### config.mk
export PLATFORM = asap7
export DESIGN_NAME = axi_ram_slave
export DESIGN_NICKNAME = d
export VERILOG_FILES = /design/src/rtl/axi_ram_slave_pkg.sv /design/src/rtl/axi_ram_slave.sv
export SDC_FILE = /design/constraint.sdc
export NUM_CORES = 1
export LEC_CHECK = 0
export BUFFER_PORTS_ARGS = -buffer_cell BUFx3_ASAP7_75t_R
export CAP_MARGIN = 20
export CORE_UTILIZATION = 44
export CORNER = WC
export DETAILED_ROUTE_END_ITERATION = 6
export PLACE_DENSITY = 0.79
export RECOVER_POWER = 100
export SYNTH_ARGS = -nofsm -noshare
export SYNTH_HDL_FRONTEND = slang
export SYNTH_SLANG_ARGS = --single-unit
### constraint.sdc
# times in ps, capacitances in fF
create_clock -name aclk -period 600 [get_ports aclk]
set_input_delay 60 -clock aclk [delete_from_list [all_inputs] [get_ports aclk]]
set_output_delay 60 -clock aclk [all_outputs]
set_load 1 [all_outputs]
### src/rtl/axi_ram_slave_pkg.sv
// Shared definitions for the single-beat AXI4 RAM slave: bus widths,
// response codes and the controller state encoding.
package axi_ram_slave_pkg;

    localparam int AXI_ADDR_W = 32;
    localparam int AXI_DATA_W = 32;
    localparam int AXI_LEN_W  = 8;
    localparam int AXI_STRB_W = AXI_DATA_W / 8;
    localparam int AXI_RESP_W = 2;

    typedef enum logic [AXI_RESP_W-1:0] {
        RESP_OKAY   = 2'b00,
        RESP_EXOKAY = 2'b01,
        RESP_SLVERR = 2'b10,
        RESP_DECERR = 2'b11
    } resp_e;

    typedef enum logic [2:0] {
        ST_IDLE       = 3'd0,
        ST_RD_ISSUE   = 3'd1,
        ST_RD_CAPT    = 3'd2,
        ST_RD_RESP    = 3'd3,
        ST_WR_COLLECT = 3'd4,
        ST_WR_ISSUE   = 3'd5,
        ST_WR_RESP    = 3'd6
    } state_e;

endpackage

### src/rtl/axi_ram_slave.sv
// AXI4 slave front-end for a single-port synchronous RAM. Serves one
// single-beat transaction at a time; writes win over reads when both are
// offered in the same idle cycle. Bursts and out-of-range addresses are
// answered with an error response without touching the RAM.
module axi_ram_slave
    import axi_ram_slave_pkg::*;
#(
    parameter int RAM_AW = 14,
    parameter int ID_W   = 4
) (
    input  logic                  aclk,
    input  logic                  areset,
    // read address channel
    input  logic [ID_W-1:0]       arid,
    input  logic [AXI_ADDR_W-1:0] araddr,
    input  logic [AXI_LEN_W-1:0]  arlen,
    input  logic [2:0]            arsize,
    input  logic [1:0]            arburst,
    input  logic                  arlock,
    input  logic [3:0]            arcache,
    input  logic [2:0]            arprot,
    input  logic                  arvalid,
    output logic                  arready,
    // read data channel
    output logic [ID_W-1:0]       rid,
    output logic [AXI_DATA_W-1:0] rdata,
    output logic [AXI_RESP_W-1:0] rresp,
    output logic                  rlast,
    output logic                  rvalid,
    input  logic                  rready,
    // write address channel
    input  logic [ID_W-1:0]       awid,
    input  logic [AXI_ADDR_W-1:0] awaddr,
    input  logic [AXI_LEN_W-1:0]  awlen,
    input  logic [2:0]            awsize,
    input  logic [1:0]            awburst,
    input  logic                  awlock,
    input  logic [3:0]            awcache,
    input  logic [2:0]            awprot,
    input  logic                  awvalid,
    output logic                  awready,
    // write data channel
    input  logic [AXI_DATA_W-1:0] wdata,
    input  logic [AXI_STRB_W-1:0] wstrb,
    input  logic                  wlast,
    input  logic                  wvalid,
    output logic                  wready,
    // write response channel
    output logic [ID_W-1:0]       bid,
    output logic [AXI_RESP_W-1:0] bresp,
    output logic                  bvalid,
    input  logic                  bready,
    // RAM port
    output logic                  ram_en,
    output logic [AXI_STRB_W-1:0] ram_we,
    output logic [RAM_AW-1:0]     ram_addr,
    output logic [AXI_DATA_W-1:0] ram_wdata,
    input  logic [AXI_DATA_W-1:0] ram_rdata
);

    state_e                r_state;
    state_e                w_next;

    logic [ID_W-1:0]       r_arid;
    logic [RAM_AW-1:0]     r_raddr;
    resp_e                 r_rresp;
    logic [AXI_DATA_W-1:0] r_rdata;

    logic [ID_W-1:0]       r_awid;
    logic [RAM_AW-1:0]     r_waddr;
    resp_e                 r_bresp;
    logic                  r_aw_held;
    logic [AXI_DATA_W-1:0] r_wdata;
    logic [AXI_STRB_W-1:0] r_wstrb;
    logic                  r_w_held;

    logic                  w_ar_hs;
    logic                  w_aw_hs;
    logic                  w_w_hs;

    // Attributes and wlast carry no meaning for a single-beat slave; the
    // byte offset inside a word is likewise irrelevant.
    logic                  w_unused;
    assign w_unused = ^{arsize, arburst, arlock, arcache, arprot,
                        awsize, awburst, awlock, awcache, awprot,
                        wlast, araddr[1:0], awaddr[1:0]};

    // Response decided at request time: decode failure outranks a burst.
    function automatic resp_e f_check(input logic [AXI_ADDR_W-1:0] addr,
                                      input logic [AXI_LEN_W-1:0]  len);
        if (addr[AXI_ADDR_W-1:RAM_AW+2] != '0) begin
            return RESP_DECERR;
        end
        if (len != '0) begin
            return RESP_SLVERR;
        end
        return RESP_OKAY;
    endfunction

    assign rid       = r_arid;
    assign rdata     = r_rdata;
    assign rresp     = r_rresp;
    assign rlast     = rvalid;
    assign bid       = r_awid;
    assign bresp     = r_bresp;
    assign ram_wdata = r_wdata;

    // Controller state register.
    always_ff @(posedge aclk or posedge areset) begin
        if (areset) begin
            r_state <= ST_IDLE;
        end else begin
            r_state <= w_next;
        end
    end

    // Next state, handshake readies, response valids and RAM strobes.
    always_comb begin
        w_next   = r_state;
        w_ar_hs  = 1'b0;
        w_aw_hs  = 1'b0;
        w_w_hs   = 1'b0;
        arready  = 1'b0;
        awready  = 1'b0;
        wready   = 1'b0;
        rvalid   = 1'b0;
        bvalid   = 1'b0;
        ram_en   = 1'b0;
        ram_we   = '0;
        ram_addr = r_raddr;
        case (r_state)
            ST_IDLE: begin
                awready = 1'b1;
                wready  = 1'b1;
                arready = ~awvalid & ~wvalid;
                w_aw_hs = awvalid;
                w_w_hs  = wvalid;
                w_ar_hs = arvalid & ~awvalid & ~wvalid;
                if (awvalid && wvalid) begin
                    w_next = ST_WR_ISSUE;
                end else if (awvalid || wvalid) begin
                    w_next = ST_WR_COLLECT;
                end else if (arvalid) begin
                    w_next = ST_RD_ISSUE;
                end
            end
            ST_RD_ISSUE: begin
                ram_en = (r_rresp == RESP_OKAY);
                w_next = ST_RD_CAPT;
            end
            ST_RD_CAPT: begin
                w_next = ST_RD_RESP;
            end
            ST_RD_RESP: begin
                rvalid = 1'b1;
                if (rready) begin
                    w_next = ST_IDLE;
                end
            end
            ST_WR_COLLECT: begin
                awready = ~r_aw_held;
                wready  = ~r_w_held;
                w_aw_hs = awvalid & ~r_aw_held;
                w_w_hs  = wvalid & ~r_w_held;
                if ((r_aw_held || w_aw_hs) && (r_w_held || w_w_hs)) begin
                    w_next = ST_WR_ISSUE;
                end
            end
            ST_WR_ISSUE: begin
                ram_addr = r_waddr;
                if (r_bresp == RESP_OKAY) begin
                    ram_en = 1'b1;
                    ram_we = r_wstrb;
                end
                w_next = ST_WR_RESP;
            end
            ST_WR_RESP: begin
                bvalid = 1'b1;
                if (bready) begin
                    w_next = ST_IDLE;
                end
            end
            default: begin
                w_next = ST_IDLE;
            end
        endcase
    end

    // Request latches and read-data capture; errored reads return zero data.
    always_ff @(posedge aclk or posedge areset) begin
        if (areset) begin
            r_arid    <= '0;
            r_raddr   <= '0;
            r_rresp   <= RESP_OKAY;
            r_rdata   <= '0;
            r_awid    <= '0;
            r_waddr   <= '0;
            r_bresp   <= RESP_OKAY;
            r_aw_held <= 1'b0;
            r_wdata   <= '0;
            r_wstrb   <= '0;
            r_w_held  <= 1'b0;
        end else begin
            if (w_ar_hs) begin
                r_arid  <= arid;
                r_raddr <= araddr[RAM_AW+1:2];
                r_rresp <= f_check(araddr, arlen);
            end
            if (r_state == ST_RD_CAPT) begin
                r_rdata <= (r_rresp == RESP_OKAY) ? ram_rdata : '0;
            end
            if (w_aw_hs) begin
                r_awid    <= awid;
                r_waddr   <= awaddr[RAM_AW+1:2];
                r_bresp   <= f_check(awaddr, awlen);
                r_aw_held <= 1'b1;
            end
            if (w_w_hs) begin
                r_wdata  <= wdata;
                r_wstrb  <= wstrb;
                r_w_held <= 1'b1;
            end
            if (r_state == ST_WR_ISSUE) begin
                r_aw_held <= 1'b0;
                r_w_held  <= 1'b0;
            end
        end
    end

endmodule

# Word level (Yosys, flattened, before mapping)
# Index checks and enable logic that the tools add are counted.
# op_classes
n_mux,43
bitwise,9
reduce_logical,15
n_eq_ne,10
# ops
operator,n
32-bit 2-to-1 mux,1
16-bit nonzero test,2
3-bit case mux with 7 select lines,1
1-bit 2-to-1 mux,19
3-bit 2-to-1 mux,6
2-bit 2-to-1 mux,8
8-bit nonzero test,2
14-bit 2-to-1 mux,1
1-bit case mux with 2 select lines,5
"3-bit equality test, second input constant",3
4-bit 2-to-1 mux,2
"3-bit by 2-bit equality test with 1-bit output, second input constant",2
"2-bit inequality test, second input constant",3
1-bit bitwise AND,5
2-bit logical NOT,2
"4-bit inequality test, second input constant",1
1-bit inverter,4
4-bit AND reduction,1
2-bit nonzero test,2
"3-bit by 1-bit equality test with 1-bit output, second input constant",1
3-bit logical NOT,1
1-bit logical OR,3
1-bit logical AND,2
# word_totals
out_inout_bits,101
ff_bits,113
wordCells,89
in_bits,190

# Depth between registers and ports, before layout
# depth
depth_word,9
depth_mapped,7
depth_no_buf,4

# Worst setup path before layout
# No wires, ideal clock.
# synth_timing
path_kind,flip-flop to output port
startpoint,register r_state[0]
endpoint,output ram_addr[0]
t_required_ps,540.0
slack_ps,205.7
arrival_ps,334.3
stages_incl_launch_ff,7
path_buffers,2
cell_sequence,DFFASRHQNx1 BUFx6f INVx1 AND3x1 BUFx2 AND2x2 AOI21x1
# synth_between
elab_chain_len,2
# synth_lines
item,line_no,text
"start, declared",axi_ram_slave.sv:61,state_e r_state;
"start signal, assigned",axi_ram_slave.sv:113,r_state <= w_next;
3-bit equality test,axi_ram_slave.sv:131,case (r_state)
14-bit 2-to-1 mux,axi_ram_slave.sv:131,
"end, declared",axi_ram_slave.sv:56,"output logic [RAM_AW-1:0] ram_addr,"
# No other way between the ends.

# Worst setup path in the final report
# layout_timing
startpoint,register r_state[0]
endpoint,"register r_wdata[24], in the netlist ram_wdata[24]"
# layout_between
elab_chain_len,2
elab_cells_between_ends,3
classes_between,eq/ne: 1; mux: 1; reduce/logical: 1
# layout_lines
item,line_no,text
3-bit equality test or 3-bit logical NOT (tied branches),axi_ram_slave.sv:131,
1-bit case mux with 2 select lines *,axi_ram_slave.sv:131,
"end signal, assigned",axi_ram_slave.sv:219,r_wdata <= wdata;
"end, declared",axi_ram_slave.sv:73,logic [AXI_DATA_W-1:0] r_wdata;
# Mark *: on every way between the ends. The rest lies on a longest branch, timed or not.
# A chain may end at the register's enable or synchronous reset.

==> impl_metrics.tcl <==
set metrics [dict create \
    status "complete, but fails checks" \
    violations "slew limit" \
    coreArea_um2 175.7 \
    drive_gt1_share_pct 53.48 \
    cts_root_buffer "BUFx4" \
    r2r_cells 4 \
    row_count 49 \
    yosysSeqAreaShare_pct 54.75 \
    r2r_end "ram_wdata[24]" \
    startpoint "r_state[0]" \
    syn-cell-area_um2 78.24 \
    ir_worst_vdd_v 0.002384 \
    grt_pass1_wl_um 3383 \
    yosys.area.top_type_share_pct 54.75 \
    num-nets-final 1269 \
    grt_max_degree 72 \
    hp-class "in2reg" \
    dieArea_um2 235.1 \
    drtPass1Iterations 4 \
    cts.path.max_buffers 2 \
    max_freq_mhz 1749 \
    fill_cells 916 \
    synthCells 535 \
    grt.overflow.total 0 \
    final_max_slew_viol_count 41 \
    place_hpwl_um 1443 \
    cts.sinks 113 \
    gp_congestion 0.5622 \
    synth_seq_cells 113 \
    cp_data_arrival_time_ps 654 \
    setup_viol 0 \
    fp.dieW_um 15.33 \
    drv_cap 0 \
    grt_pass1_vias 7038 \
    drc 0 \
    leakage_nw 1341 \
    hold_viol 0 \
    clock_latency_ps 120 \
    tightest_slew_ps 483.8 \
    clk_pin_slew_ps 20 \
    power_density_nw_per_um2 6781 \
    min_period_ps 571.6 \
    tns_ps 0 \
    via_per_inst 6.133 \
    vias 7298 \
    start_util_pct 44.52 \
    required_ps 682 \
    fin_cells 1190 \
    synth_cell_types 26 \
    drt_first_iter_violations 164 \
    grtUsageTotal_pct 11.36 \
    yosys.area.top_type "DFFASRHQNx1" \
    slew_headroom_pct -51.18 \
    fin_skew_ps 7.630 \
    path_max_fanout 41 \
    wirelength_um 2169 \
    cts_buffers 17 \
    cts_tree "done" \
    r2r-start "r_state[0]" \
    rsz0062_at_grt "no" \
    critPathKind "reg2reg" \
    syn_to_final_growth_pct 57.32 \
    htree_levels 4 \
    end_kind "register" \
    portBuffers 259 \
    startpoint_type "register" \
    netlist_top_cells_area "DFFASRHQNx1, OA21x2, AO21x1" \
    rrSetupSlack_ps 28 \
    num_antenna_cells 0 \
    wl_per_cell_um 1.823 \
    die_y_um 15.33 \
    avgSynthCellArea_um2 0.1462 \
    yosysWarningCount 1 \
    postRouteAntennaNets 0 \
    post-route-period-util_pct 95.27 \
    ios 291 \
    placed_cells 975 \
    cp-endpoint "ram_wdata[24]" \
]
==> area by class of cell <==
| class | instances | area, µm² | area share, % |
|---|---|---|---|
| inverters | 84 | 3.718 | 3.021 |
| repair buffers | 452 | 35.25 | 28.64 |
| clock buffers | 25 | 4.520 | 3.672 |
| multi-input cells | 298 | 28.39 | 23.06 |
| well taps | 98 | 2.858 | 2.322 |
| flip-flops and latches | 113 | 42.84 | 34.80 |
| tie cells | 113 | 4.943 | 4.016 |
| clock inverters | 7 | 0.5686 | 0.4620 |
==> how the worst min path moves through the flow <==
| stage | start | slack [ps] | endpoint | depth (start not counted) |
|---|---|---|---|---|
| 5_1_grt | bready | 1 | r_state[1] | 4 |
| 2_1_floorplan | awid[0] | 75 | bid[0] | 1 |
| 3_5_place_dp | r_aw_held | 92 | r_aw_held | 1 |
| 6_report | bready | 7 | r_state[1] | 4 |
| 4_1_cts | areset | 2 | rdata[10] | 2 |
| 3_3_place_gp | r_aw_held | 91 | r_aw_held | 1 |
==> critical path, stage by stage (launching register included) <==
cell and delay [ps]:
DFFASRHQNx1 93, BUFx2 53, OA211x2 68, NAND2x1 212
OA21x2 100
==> power by group <==
group	internal, mW	switching [mW]
Sequential	0.248	0.0319
Combinational	0.194	0.164
Clock	0.123	0.0727
Total	0.565	0.268
==> registers in the layout, indices dropped and copies added (netlist names) <==
signal	flops
ram_wdata	32
rdata	32
r_raddr	14
r_waddr	14
bid	4
r_wstrb	4
rid	4
r_state	3
bresp	2
rresp	2
r_aw_held	1
r_w_held	1
==> synthesized netlist by cell type, drive strengths merged <==
master and instances:
INV 84, OR5 6, OR2 2, OR4 9, DFFASRHQN 113, AND4 1, NAND2 44, XOR2 1
AO21 75, AOI21 16, OA211 2, NOR2 7, OA22 1, AND2 16, OA31 1, AO32 1
TIEHI 1, OA21 74, BUF 39, OR3 5, OAI21 1, AND3 36
==> per-layer routing <==
layer / GRT usage (%) / vias up / wire, µm
M7: 0 / - / 0
M4: 5.544 / 167 / 300
M3: 22.65 / 627 / 1043
M1: - / 2723 / -
M6: 0 / 0 / 0
M2: 22.99 / 3781 / 664
M5: 4.822 / 0 / 160
==> metrics by stage <==
step                      utilization [%]  hold slack [ps]  power [mW]  setup WS, ps  instance area, µm²
final                               70.03            7.403      0.8346         28.41               123.1
after floorplan                         -            74.85      0.5310         6.662               83.14
after detailed placement            60.44            91.87      0.6369         95.40               106.2
after CTS                           70.72            2.110      0.8503         10.73               124.3
after global placement              60.44            90.72      0.6331         94.05               106.2
after global routing                70.03            1.069      0.8645         11.15               123.1
==> layout by cell type, fill, tap and decap left out, types with 2 or more instances in the layout <==
cell         synthesis  routed
NAND2x1             42      43
NOR2x1               7       7
AO21x1              75      75
BUFx8                0       3
AND3x1              36      35
OA21x2              74      74
INVx4                0       3
OR2x2                2       2
AND2x2              16      16
BUFx3                5     158
OR3x1                5       5
INVx3                0       4
BUFx2               29     297
OR4x1                9       9
OR5x1                6       6
INVx1               84      83
BUFx10               0      18
TIEHIx1              1     113
DFFASRHQNx1        113     113
OA211x2              2       2
AOI21x1             16      16
==> logic make-up after synthesis <==
logic type             after synthesis  synth area share, %
other                                1              0.05591
XOR/XNOR                             1               0.2050
buffers and inverters              123                8.852
flip-flops                         113                54.75
AO/OA/AOI/OAI                      171                21.49
AND/OR/NAND/NOR                    126                14.65
==> timing repair <==
action                                 in CTS  in global routing
setup buffers                               0                  4
hold buffers                              178                  1
endpoints found under the hold margin     105                  1
resized for setup                           0                  1
setup endpoints to repair                   0                 15
(Power assumes the default switching activity.)
